**src/rtl/clock_set_ctrl.sv**
```systemverilog
// Mode/set controller for the hh:mm:ss counter chain: key debounce, RUN/SET FSM,
// increment/clear strobes, timeout and blink mask. Optional auto-repeat under CLOCK_SET_REPEAT_EN.
module clock_set_ctrl #(
  parameter logic [15:0] DEB_CYCLES    = 16'd1000,
  parameter logic [7:0]  BLINK_TICKS   = 8'd1,
  parameter logic [7:0]  TIMEOUT_TICKS = 8'd30
`ifdef CLOCK_SET_REPEAT_EN
  , parameter logic [7:0] REPEAT_DELAY = 8'd2
`endif
) (
  input  logic       clock,
  input  logic       reset,
  input  logic       key_mode,
  input  logic       key_add,
  input  logic       tick,
  output logic       clock_run,
  output logic       inc_hour,
  output logic       inc_min,
  output logic       clr_sec,
  output logic [1:0] mode,
  output logic [2:0] blink_mask
);

  typedef enum logic [1:0] {
    RUN      = 2'd0,
    SET_HOUR = 2'd1,
    SET_MIN  = 2'd2,
    SET_SEC  = 2'd3
  } state_t;

  // Key path, index 0 = mode key, index 1 = add key.
  logic [1:0]  sync1, sync2, deb, armed, key_press;
  logic [1:0]  vld;
  logic [15:0] deb_cnt [2];

  always_ff @(posedge clock or posedge reset) begin
    if (reset) begin
      sync1 <= '0;
      sync2 <= '0;
      deb   <= '0;
      armed <= '0;
      vld   <= '0;
      // NOTE: the counter array is a pair of flops, not a RAM, so resetting every entry is cheap and required.
      for (int k = 0; k < 2; k++) deb_cnt[k] <= '0;
    end else begin
      // NOTE: non-blocking assignments keep sync1 -> sync2 a true two-stage pipeline.
      sync1 <= {key_add, key_mode};
      sync2 <= sync1;
      vld   <= {vld[0], 1'b1};
      for (int k = 0; k < 2; k++) begin
        if (deb_cnt[k] == DEB_CYCLES) begin
          deb[k]     <= sync2[k];
          deb_cnt[k] <= '0;
        end else if (sync2[k] != deb[k]) begin
          deb_cnt[k] <= deb_cnt[k] + 16'd1;
        end else begin
          deb_cnt[k] <= '0;
        end
        // A key held through reset stays unarmed until it has been seen released.
        if (vld[1] && !sync2[k]) armed[k] <= 1'b1;
      end
    end
  end

  always_comb begin
    for (int k = 0; k < 2; k++)
      key_press[k] = armed[k] && (deb_cnt[k] == DEB_CYCLES) && sync2[k] && !deb[k];
  end

  // Control FSM and its registered outputs.
  state_t     state, state_nx;
  logic [7:0] to_cnt, to_cnt_nx, blink_cnt, blink_cnt_nx;
  logic       blink_phase, blink_phase_nx;
  logic       inc_hour_nx, inc_min_nx, clr_sec_nx;
  logic [2:0] mask_nx;
  logic       add_fire, kick;
`ifdef CLOCK_SET_REPEAT_EN
  logic [7:0] rep_cnt, rep_cnt_nx;
  logic       rep_fire;
`endif

  always_comb begin
    // NOTE: every output of this block gets a default first so no latch is inferred.
    state_nx       = state;
    to_cnt_nx      = to_cnt;
    blink_cnt_nx   = blink_cnt;
    blink_phase_nx = blink_phase;
    inc_hour_nx    = 1'b0;
    inc_min_nx     = 1'b0;
    clr_sec_nx     = 1'b0;
    add_fire       = key_press[1];
    kick           = key_press[0] | key_press[1];
`ifdef CLOCK_SET_REPEAT_EN
    rep_cnt_nx = rep_cnt;
    rep_fire   = 1'b0;
    if (!deb[1] || key_press[1] || !(state == SET_HOUR || state == SET_MIN)) begin
      rep_cnt_nx = '0;
    end else if (tick) begin
      if (rep_cnt >= REPEAT_DELAY) rep_fire = 1'b1;
      else rep_cnt_nx = rep_cnt + 8'd1;
    end
    add_fire = key_press[1] | rep_fire;
    kick     = kick | rep_fire;
`endif

    // Timeout beats any key activity on the same cycle; a mode press beats an add press.
    if (state != RUN && to_cnt == TIMEOUT_TICKS) begin
      state_nx = RUN;
    end else if (key_press[0]) begin
      state_nx = state_t'(state + 2'd1);
    end else if (add_fire) begin
      case (state)
        SET_HOUR: inc_hour_nx = 1'b1;
        SET_MIN:  inc_min_nx  = 1'b1;
        SET_SEC:  clr_sec_nx  = 1'b1;
        default:  ;
      endcase
    end

    if (state_nx != state || state == RUN || kick) to_cnt_nx = '0;
    else if (tick) to_cnt_nx = to_cnt + 8'd1;

    if (state_nx != state && state_nx != RUN) begin
      blink_phase_nx = 1'b1;
      blink_cnt_nx   = '0;
    end else if (tick) begin
      if (blink_cnt >= BLINK_TICKS - 8'd1) begin
        blink_phase_nx = ~blink_phase;
        blink_cnt_nx   = '0;
      end else begin
        blink_cnt_nx = blink_cnt + 8'd1;
      end
    end

`ifdef CLOCK_SET_REPEAT_EN
    if (state_nx != state) rep_cnt_nx = '0;
`endif

    case (state_nx)
      SET_HOUR: mask_nx = {blink_phase_nx, 2'b11};
      SET_MIN:  mask_nx = {1'b1, blink_phase_nx, 1'b1};
      SET_SEC:  mask_nx = {2'b11, blink_phase_nx};
      default:  mask_nx = 3'b111;
    endcase
  end

  always_ff @(posedge clock or posedge reset) begin
    if (reset) begin
      state       <= RUN;
      to_cnt      <= '0;
      blink_cnt   <= '0;
      blink_phase <= 1'b1;
      clock_run   <= 1'b1;
      inc_hour    <= 1'b0;
      inc_min     <= 1'b0;
      clr_sec     <= 1'b0;
      blink_mask  <= 3'b111;
`ifdef CLOCK_SET_REPEAT_EN
      rep_cnt     <= '0;
`endif
    end else begin
      state       <= state_nx;
      to_cnt      <= to_cnt_nx;
      blink_cnt   <= blink_cnt_nx;
      blink_phase <= blink_phase_nx;
      clock_run   <= (state_nx == RUN);
      inc_hour    <= inc_hour_nx;
      inc_min     <= inc_min_nx;
      clr_sec     <= clr_sec_nx;
      blink_mask  <= mask_nx;
`ifdef CLOCK_SET_REPEAT_EN
      rep_cnt     <= rep_cnt_nx;
`endif
    end
  end

  assign mode = state;

endmodule

```
**config.mk**
```make
export PLATFORM = ihp-sg13g2
export DESIGN_NAME = clock_set_ctrl
export DESIGN_NICKNAME = d
export VERILOG_FILES = /design/src/rtl/clock_set_ctrl.sv
export SDC_FILE = /design/constraint.sdc
export NUM_CORES = 1
export LEC_CHECK = 0
export BUFFER_PORTS_ARGS = -buffer_cell sg13g2_buf_2
export CAP_MARGIN = 25
export CORE_UTILIZATION = 50
export CTS_CLUSTER_SIZE = 6
export DETAILED_ROUTE_END_ITERATION = 6
export PLACE_DENSITY = 0.73
export SLEW_MARGIN = 20
export SYNTH_ARGS = -nofsm -noshare
export SYNTH_HDL_FRONTEND = slang
export SYNTH_SLANG_ARGS = --single-unit
```
**constraint.sdc**
```tcl
create_clock -name clock -period 2.5 [get_ports clock]
set_clock_uncertainty 0.15 [all_clocks]
set_input_delay 0.375 -clock clock [delete_from_list [all_inputs] [get_ports clock]]
set_output_delay 0.375 -clock clock [all_outputs]
set_load 0.01 [all_outputs]
```
==> flow_metrics.py, run 1 <==
metrics = {
    "status": {
        "status": "complete, but fails checks",
        "violations": "fanout limit",
    },
    "global_route": {
        "grt_pass1_vias": 2180,
        "grtUsageTotal_pct": 6.07,
        "gr-total-overflow": 0,
        "antenna_found_initial": 0,
        "grt_max_degree": 17,
        "grt_pass1_wl_um": 12500,
    },
    "power_and_ir_drop": {
        "power.leakage_nw": 287,
        "power_density_mw_per_mm2": 366,
        "totalPowerFinal_mw": 2.12,
        "peakVddDrop_uv": 2540,
    },
    "run": {
        "maxCapViolCount": 0,
    },
    "logic_synthesis": {
        "yosys_warnings": 1,
        "synth-simple-area-share_pct": 25.3,
        "syn_area_mm2": 0.00517,
        "ys_top_cells_by_count": "60 x dfrbpq_1, 42 x nor2_1, 29 x xnor2_1",
        "synth_top_area_share_pct": 56.8,
        "ys.flop_type": "dfrbpq_1",
        "ys_seq_area_share_pct": 56.8,
        "synth_comb_area_leader": "simple AND/OR/NAND/NOR gates",
        "syn_inst": 279,
        "synth.most_common_cell": "dfrbpq_1",
        "ys_ff_latch": 60,
        "ys_top_cells_by_area": "dfrbpq_1 57%, xnor2_1 8.1%, nor2_1 5.9%, nor4_1 3.6%, and4_1 3.1%",
        "synthMuxAreaShare_pct": 1.05,
        "synth-compound-area-share_pct": 2.73,
        "synth_top_area_cell": "dfrbpq_1",
        "synth.net_count": 284,
        "synth_cell_types": 30,
        "synth_xor_area_share_pct": 10.9,
        "synth_area_per_cell_um2": 18.5,
    },
    "hold_path": {
        "hold-path-endpoint": "sync2[0]",
        "hp-start": "sync1[0]",
        "hold_class": "reg2reg",
        "holdPathStages": 0,
    },
    "route": {
        "vias": 2093,
        "routed_via_density": 6.48,
        "wl_per_cell_um": 22.7,
        "antenna_left": 0,
        "drt-initial-drc-count": 143,
        "route.detailed.drc": 0,
        "dr.pass1.iters": 4,
        "drt_wl_total_um": 7330,
    },
    "clock_tree": {
        "cts_buffers": 17,
        "cts_tree": "built",
        "clk_pin_slew_ps": 30,
        "clock_path_buffers": 2,
        "clock-sinks": 60,
        "h-tree-depth": 4,
        "cts_resized": 0,
        "cts-root-buf": "buf_4",
        "clock_latency_ps": 320,
    },
    "floorplan": {
        "rows": 26,
        "die_w_um": 137,
        "fp.coreArea_mm2": 0.00995,
        "nWellTaps": 0,
        "pin_count": 14,
        "dieArea_mm2": 0.0187,
        "start_util_pct": 52.0,
        "die_h_um": 137,
    },
    "layout": {
        "finalNetCount": 326,
        "area_growth_pct": 12.1,
        "drive_gt1_share_pct": 10.5,
        "antennaDiodeCount": 0,
    },
    "timing": {
        "tns_ps": 0,
        "slew_viol_final": 0,
        "setup_violations": 0,
        "drv_fanout": 1,
        "rsz0062_at_grt": "no",
        "slew_headroom_pct": 82.3,
        "worst_slew_pin_slew_ps": 443,
        "min_period_over_period_pct": 60.1,
        "hold_viol_final": 0,
        "max_freq_ghz": 0.666,
        "finalCriticalPeriod_ps": 1500,
    },
    "worst_setup_path": {
        "worstSetupStartpointType": "flip-flop",
        "worstSetupEndpointType": "flip-flop",
        "r2r_cells": 4,
        "cp.arrival_ps": 1550,
        "r2r-start": "deb_cnt[6]",
        "path_max_fanout": 7,
        "path_class": "reg2reg",
        "r2r_slack_ps": 1000,
        "crit_required_ps": 2540,
        "r2r-end": "deb_cnt[3]",
    },
    "placed_design": {
        "port_buffers": 13,
        "globalplace.congestion": 0.451,
        "hpwlAfterDp_um": 5260,
    },
}
[critical path, cell delays in order (launching register included)]
cell and delay (ps):
dfrbpq_1 210, nand4_1 310, or4_1 320, o21ai_1 290
nor2_1 100
[registers in the layout, summed over array words and instances (netlist names), 2 cells and up]
register and cells:
deb_cnt 32, to_cnt 8, blink_mask 3, armed 2, deb 2, mode 2
sync1 2, sync2 2, vld 2
[worst max-delay path by stage]
stage / from / endpoint / slack, ps / cells after the start
6_report: deb_cnt[6] / deb_cnt[3] / 1000 / 4
5_1_grt: deb_cnt[24] / clock_run / 870 / 4
4_1_cts: deb_cnt[6] / deb_cnt[9] / 1010 / 4
3_5_place_dp: tick / to_cnt[7] / 980 / 5
3_3_place_gp: tick / to_cnt[7] / 1040 / 5
2_1_floorplan: reset / armed[0] / 710 / 1
[cell usage in the layout (no fill, tap or decap), drive strengths merged, types with 3 or more instances in the layout]
cell type	count
a21oi	4
dfrbpq	60
nand2b	5
nand3b	3
mux2	3
nand2	14
or2	3
nand3	9
xor2	10
nor4	18
xnor2	29
a21o	3
nand4	8
nor2	42
or4	4
o21ai	3
inv	26
and2	3
nor3	10
and4	11
buf	43
or3	3
[cells by family after synthesis]
logic type,count (synthesis)
buf+inv,27
xor+xnor,39
mux,3
flops,60
simple gates,136
other cells,1
compound gates,13
[stage by stage]
stage	util (%)	setup slack (ps)	cell area (um^2)	cells	hold WS [ps]
2_1_floorplan	-	715	5170	279	33.6
3_3_place_gp	53.8	1040	5350	300	34.2
3_5_place_dp	53.8	984	5350	300	34.2
4_1_cts	58.3	1010	5800	323	43.0
5_1_grt	58.3	865	5800	323	47.0
6_report	58.3	999	5800	323	42.7
[layout make-up]
class / count / area (um^2)
fill: 517 / 4150
sequential: 60 / 2940
multi-input combinational: 191 / 2070
clock buffer: 17 / 392
timing repair buffer: 28 / 247
inverter: 22 / 120
clock inverter: 4 / 21.8
tie: 1 / 7.26
[what timing repair did]
item                      4_1_cts  5_1_grt
hold endpoints to repair        2        0
hold buffers                    2        0
setup buffers                   0        0
[routing by layer]
layer | wire length (um) | vias to the layer above | global-route usage (%) | part of all wire, %
Metal1 | - | 1092 | - | -
Metal2 | 3730 | 958 | 14.7 | 51
Metal3 | 3410 | 43 | 10.1 | 47
Metal4 | 186 | 0 | 0 | 2.5
Metal5 | 0 | - | 0 | 0
[power by group]
| group | switching [mW] | internal, mW | total, mW |
|---|---|---|---|
| sequential | 0.0109 | 1.31 | 1.33 |
| clock | 0.261 | 0.485 | 0.746 |
| combinational | 0.0309 | 0.0177 | 0.0486 |
| total | 0.302 | 1.82 | 2.12 |
Note: power is estimated with default switching activity, not from simulation.
==> run 2, diff against run 1 <==
- PLACE_DENSITY: 0.73 -> 0.75
- clock period: 2.5 -> 1.2 ns (I/O delays scaled with it)
==> flow_metrics.py, run 2 (synthesis gave the netlist of run 1 again) <==
metrics = {
    "status": {
        "status": "complete, but fails checks",
        "violations": "fanout limit, setup timing",
    },
    "route": {
        "wl_per_cell_um": 20.7,
        "drt_wl_total_um": 8150,
        "drt-initial-drc-count": 123,
        "routed_via_density": 5.62,
        "antenna_left": 0,
        "route.detailed.drc": 0,
        "vias": 2207,
        "dr.pass1.iters": 4,
    },
    "timing": {
        "slew_viol_final": 0,
        "setup_ws_ps": -54.9,
        "tns_ps": -881,
        "finalCriticalPeriod_ps": 1250,
        "worst_slew_pin_slew_ps": 320,
        "drv_fanout": 1,
        "fin_hold_ws_ps": 42.3,
        "rsz0062_at_grt": "yes",
        "hold_viol_final": 0,
        "max_freq_ghz": 0.797,
        "setup_violations": 27,
        "min_period_over_period_pct": 105,
        "slew_headroom_pct": 87.2,
    },
    "layout": {
        "regMostFlops": "deb_cnt",
        "antennaDiodeCount": 0,
        "fin_cells": 393,
        "finalInstanceArea_mm2": 0.00660,
        "area_growth_pct": 27.5,
        "final_cell_mix": "67 x buf_1, 52 x dfrbpq_1, 29 x nor2_1, 29 x xnor2_1, 25 x inv_1",
        "largest_reg_flops": 32,
        "seq_area_mm2": 0.00295,
        "multi_input_area_mm2": 0.00227,
        "utilization_pct": 66.3,
        "fillers": 472,
        "drive_gt1_share_pct": 22.1,
        "final_common_cell": "buf_1",
        "finalNetCount": 385,
        "largestRegisters": "deb_cnt (32), to_cnt (8), blink_mask (3)",
    },
    "global_route": {
        "grtUsageTotal_pct": 6.47,
        "gr-total-overflow": 0,
        "antenna_found_initial": 0,
        "grt_max_degree": 17,
        "grt_pass1_vias": 2297,
        "grt_pass1_wl_um": 13400,
    },
    "placed_design": {
        "globalplace.congestion": 0.452,
        "placed_area_mm2": 0.00574,
        "port_buffers": 13,
        "pre_cts_slack_ps": -33.6,
        "hpwlAfterDp_um": 5800,
        "post-place-cells": 348,
    },
    "power_and_ir_drop": {
        "power_density_mw_per_mm2": 698,
        "power_switching_uw": 693,
        "pwr-share-comb_pct": 3.0,
        "pwr-share-clk_pct": 37.2,
        "netSwitchingFraction_pct": 15.0,
        "totalPowerFinal_mw": 4.60,
        "p_seq_share_pct": 59.9,
        "p_int_mw": 3.91,
        "power.leakage_nw": 249,
        "peakVddDrop_uv": 5060,
    },
    "worst_setup_path": {
        "path_delay_family": "simple AND/OR/NAND/NOR gates",
        "cp.arrival_ps": 1300,
        "crit_required_ps": 1250,
        "path_class": "reg2reg",
        "cpPeakStageDelay_ps": 190,
        "cp_slowest_cell": "dfrbpq_1",
        "worstSetupEndpointType": "flip-flop",
        "crit_chain": "nor4_2 -> nand4_1 -> buf_2 -> nor3_2 -> buf_2 -> nor4_2",
        "worstSetupStartpointType": "flip-flop",
        "path_max_fanout": 4,
        "cp_num_buf_inv": 2,
    },
    "hold_path": {
        "hold_class": "reg2reg",
    },
    "floorplan": {
        "die_h_um": 137,
        "pin_count": 14,
        "start_util_pct": 52.0,
        "fp.coreArea_mm2": 0.00995,
        "nWellTaps": 0,
        "die_w_um": 137,
        "rows": 26,
        "dieArea_mm2": 0.0187,
    },
    "clock_tree": {
        "cts_tree": "built",
        "clock_path_buffers": 2,
        "clock-sinks": 60,
        "cts_buffers": 17,
        "clock_latency_ps": 330,
        "clk_pin_slew_ps": 30,
        "h-tree-depth": 4,
        "cts-root-buf": "buf_4",
    },
    "run": {
        "maxCapViolCount": 0,
    },
}
run 2: layout make-up:
type | count | area share (%)
Clock buffer | 28 | 7.15
Clock inverter | 4 | 0.330
Inverter | 22 | 1.84
Multi-Input combinational cell | 191 | 34.4
Sequential cell | 60 | 44.8
Tie cell | 1 | 0.110
Timing Repair Buffer | 87 | 11.4
run 2: what timing repair did:
action / CTS / global route
setup buffers: 2 / 8
resized for setup: 3 / 43
cloned: 0 / 0
hold buffers: 3 / 0
pin swaps: 2 / 33
endpoints found under the hold margin: 5 / 0
endpoints found under the setup margin: 18 / 41
run 2: worst register-to-register path, stage by stage (launching register included):
cell,delay [ps]
dfrbpq_1,190
nor4_2,170
nand4_1,150
buf_2,140
nor3_2,150
buf_2,130
nor4_2,40
run 2: worst paths after layout:
kind                         endpoint  slack, ps  cells past startpoint         from
setup reg to reg            to_cnt[3]        -50                      6  deb_cnt[15]
min in group asynchronous  deb_cnt[2]        360                      3        reset
max in group asynchronous      vld[1]        230                      5        reset
hold reg to reg              sync2[1]         40                      0     sync1[1]
setup / recovery            to_cnt[3]        -50                      6  deb_cnt[15]
hold / removal               sync2[1]         40                      0     sync1[1]
run 2: power groups by stage:
| stage | Clock, mW | Sequential, mW | Combinational (mW) |
|---|---|---|---|
| after floorplan | 0 | 2.78 | 0.0678 |
| after global placement | 0 | 2.78 | 0.118 |
| after detailed placement | 0 | 2.78 | 0.120 |
| after CTS | 1.74 | 2.75 | 0.127 |
| after global routing | 1.84 | 2.76 | 0.155 |
| final | 1.71 | 2.76 | 0.137 |
run 2: layer usage:
layer,track usage [%],up-vias,share of wire (%),wire [um]
Metal4,0,0,1.1,90
Metal1,-,1226,-,-
Metal5,0,-,0,0
Metal2,17.4,954,60,4890
Metal3,9.41,27,39,3170
==> run 3, diff against run 2 <==
- CTS_BUF_LIST: unset -> sg13g2_buf_4 sg13g2_buf_8
- RECOVER_POWER: unset -> 100
==> flow_metrics.py, run 3 (synthesis gave the netlist of run 1 again) <==
metrics = {
    "route": {
        "wl_per_cell_um": 20.7,
        "drt_wl_total_um": 8140,
        "route.detailed.drc": 0,
        "dr.pass1.iters": 5,
        "antenna_left": 0,
        "drt-initial-drc-count": 156,
        "routed_via_density": 5.61,
        "vias": 2206,
    },
    "layout": {
        "fin_cells": 393,
        "largestRegisters": "deb_cnt (32), to_cnt (8), blink_mask (3)",
        "final_common_cell": "buf_1",
        "finalNetCount": 385,
        "antennaDiodeCount": 0,
        "utilization_pct": 65.7,
        "drive_gt1_share_pct": 18.8,
        "final_cell_mix": "68 x buf_1, 52 x dfrbpq_1, 37 x inv_1, 29 x nor2_1, 29 x xnor2_1",
        "area_growth_pct": 26.4,
        "regMostFlops": "deb_cnt",
        "largest_reg_flops": 32,
        "fillers": 478,
    },
    "worst_setup_path": {
        "r2r-end": "deb_cnt[9]",
        "path_max_fanout": 5,
        "path_class": "reg2reg",
        "r2r_cells": 6,
        "cp_slowest_cell": "dfrbpq_1",
        "crit_chain": "nor4_2 -> nand4_1 -> buf_2 -> o21ai_1 -> buf_4 -> nor2_2",
        "r2r_slack_ps": -70,
        "cpPeakStageDelay_ps": 190,
        "worstSetupStartpointType": "flip-flop",
        "worstSetupEndpointType": "flip-flop",
        "cp.arrival_ps": 1330,
        "crit_required_ps": 1260,
        "r2r-start": "deb_cnt[15]",
    },
    "timing": {
        "fin_hold_ws_ps": 42.4,
        "hold_viol_final": 0,
        "slew_headroom_pct": 87.3,
        "finalCriticalPeriod_ps": 1270,
        "rsz0062_at_grt": "yes",
        "max_freq_ghz": 0.788,
        "setup_violations": 26,
        "worst_slew_pin_slew_ps": 319,
        "drv_fanout": 1,
        "setup_ws_ps": -69.1,
        "min_period_over_period_pct": 106,
        "slew_viol_final": 0,
    },
    "global_route": {
        "grt_max_degree": 17,
        "grt_pass1_wl_um": 13400,
        "grtUsageTotal_pct": 6.46,
        "antenna_found_initial": 0,
        "gr-total-overflow": 0,
        "grt_pass1_vias": 2299,
    },
    "floorplan": {
        "dieArea_mm2": 0.0187,
        "rows": 26,
        "die_h_um": 137,
        "start_util_pct": 52.0,
        "die_w_um": 137,
        "pin_count": 14,
        "fp.coreArea_mm2": 0.00995,
        "nWellTaps": 0,
    },
    "placed_design": {
        "port_buffers": 13,
        "globalplace.congestion": 0.452,
        "post-place-cells": 348,
        "hpwlAfterDp_um": 5800,
    },
    "power_and_ir_drop": {
        "peakVddDrop_uv": 5050,
        "power.leakage_nw": 250,
        "totalPowerFinal_mw": 4.53,
        "power_density_mw_per_mm2": 692,
    },
    "run": {
        "maxCapViolCount": 0,
    },
    "clock_tree": {
        "clock-sinks": 60,
        "clock_path_buffers": 2,
        "clock_latency_ps": 330,
        "h-tree-depth": 4,
        "cts_buffers": 17,
        "clk_pin_slew_ps": 30,
        "cts-root-buf": "buf_4",
        "cts_tree": "built",
    },
    "hold_path": {
        "hold_class": "reg2reg",
        "hp-start": "sync1[1]",
        "holdPathStages": 0,
        "hold-path-endpoint": "sync2[1]",
    },
    "status": {
        "violations": "fanout limit, setup timing",
        "status": "complete, but fails checks",
    },
}
[run 3: changes by cell type in the layout (fill, tap and decap cells not counted)]
cell / previous run / this run
buf_8: 18 / 17
inv_2: 1 / 0
inv_1: 25 / 37
buf_2: 23 / 12
buf_1: 67 / 68
[run 3: stage by stage]
step                setup slack [ps]  cell area (um^2)  setup TNS, ps
floorplan                      -32.6              5190           -131
global placement                5.21              5740              0
detailed placement             -33.6              5740           -194
CTS                             2.33              6290              0
global route                    -155              6540          -3760
finish                         -69.1              6540          -1020
[run 3: layout make-up]
class	count	area (um^2)	share of cell area, %
Clock buffer	17	392	5.99
Clock inverter	15	81.6	1.25
Inverter	22	120	1.83
Multi-Input combinational cell	191	2270	34.7
Sequential cell	60	2950	45.2
Tie cell	1	7.26	0.111
Timing Repair Buffer	87	719	11.0
[run 3: power breakdown]
part / internal [mW] / switching [mW]
clock: 1.04 / 0.601
combinational: 0.0531 / 0.0807
sequential: 2.74 / 0.0153
[run 3: routing by layer]
| layer | global-route usage (%) | routed length, um |
|---|---|---|
| Metal5 | 0 | 0 |
| Metal4 | 0 | 89 |
| Metal3 | 9.43 | 3140 |
| Metal2 | 17.4 | 4910 |
[run 3: timing repair]
item / 4_1_cts / 5_1_grt
hold buffers: 3 / 0
endpoints found under the setup margin: 18 / 41
setup buffers: 2 / 8
gates resized for setup: 3 / 43
pin swaps: 2 / 33
endpoints found under the hold margin: 5 / 0
[run 3: worst max-delay path: cells and delay by family, from the launching register on]
family | cells | cell delay (ps)
and+or+nand+nor | 3 | 360
AOI/OAI and AO/OA | 1 | 150
DFF | 1 | 190
buffers and inverters | 2 | 300
[run 3: worst max-delay path by stage]
stage | to | depth (start not counted) | from
after floorplan | deb_cnt[3] | 4 | deb_cnt[8]
after global placement | deb_cnt[8] | 6 | deb_cnt[2]
after detailed placement | deb_cnt[8] | 6 | deb_cnt[2]
after CTS | inc_min | 5 | deb_cnt[31]
after global routing | to_cnt[3] | 6 | deb_cnt[1]
final | deb_cnt[9] | 6 | deb_cnt[15]
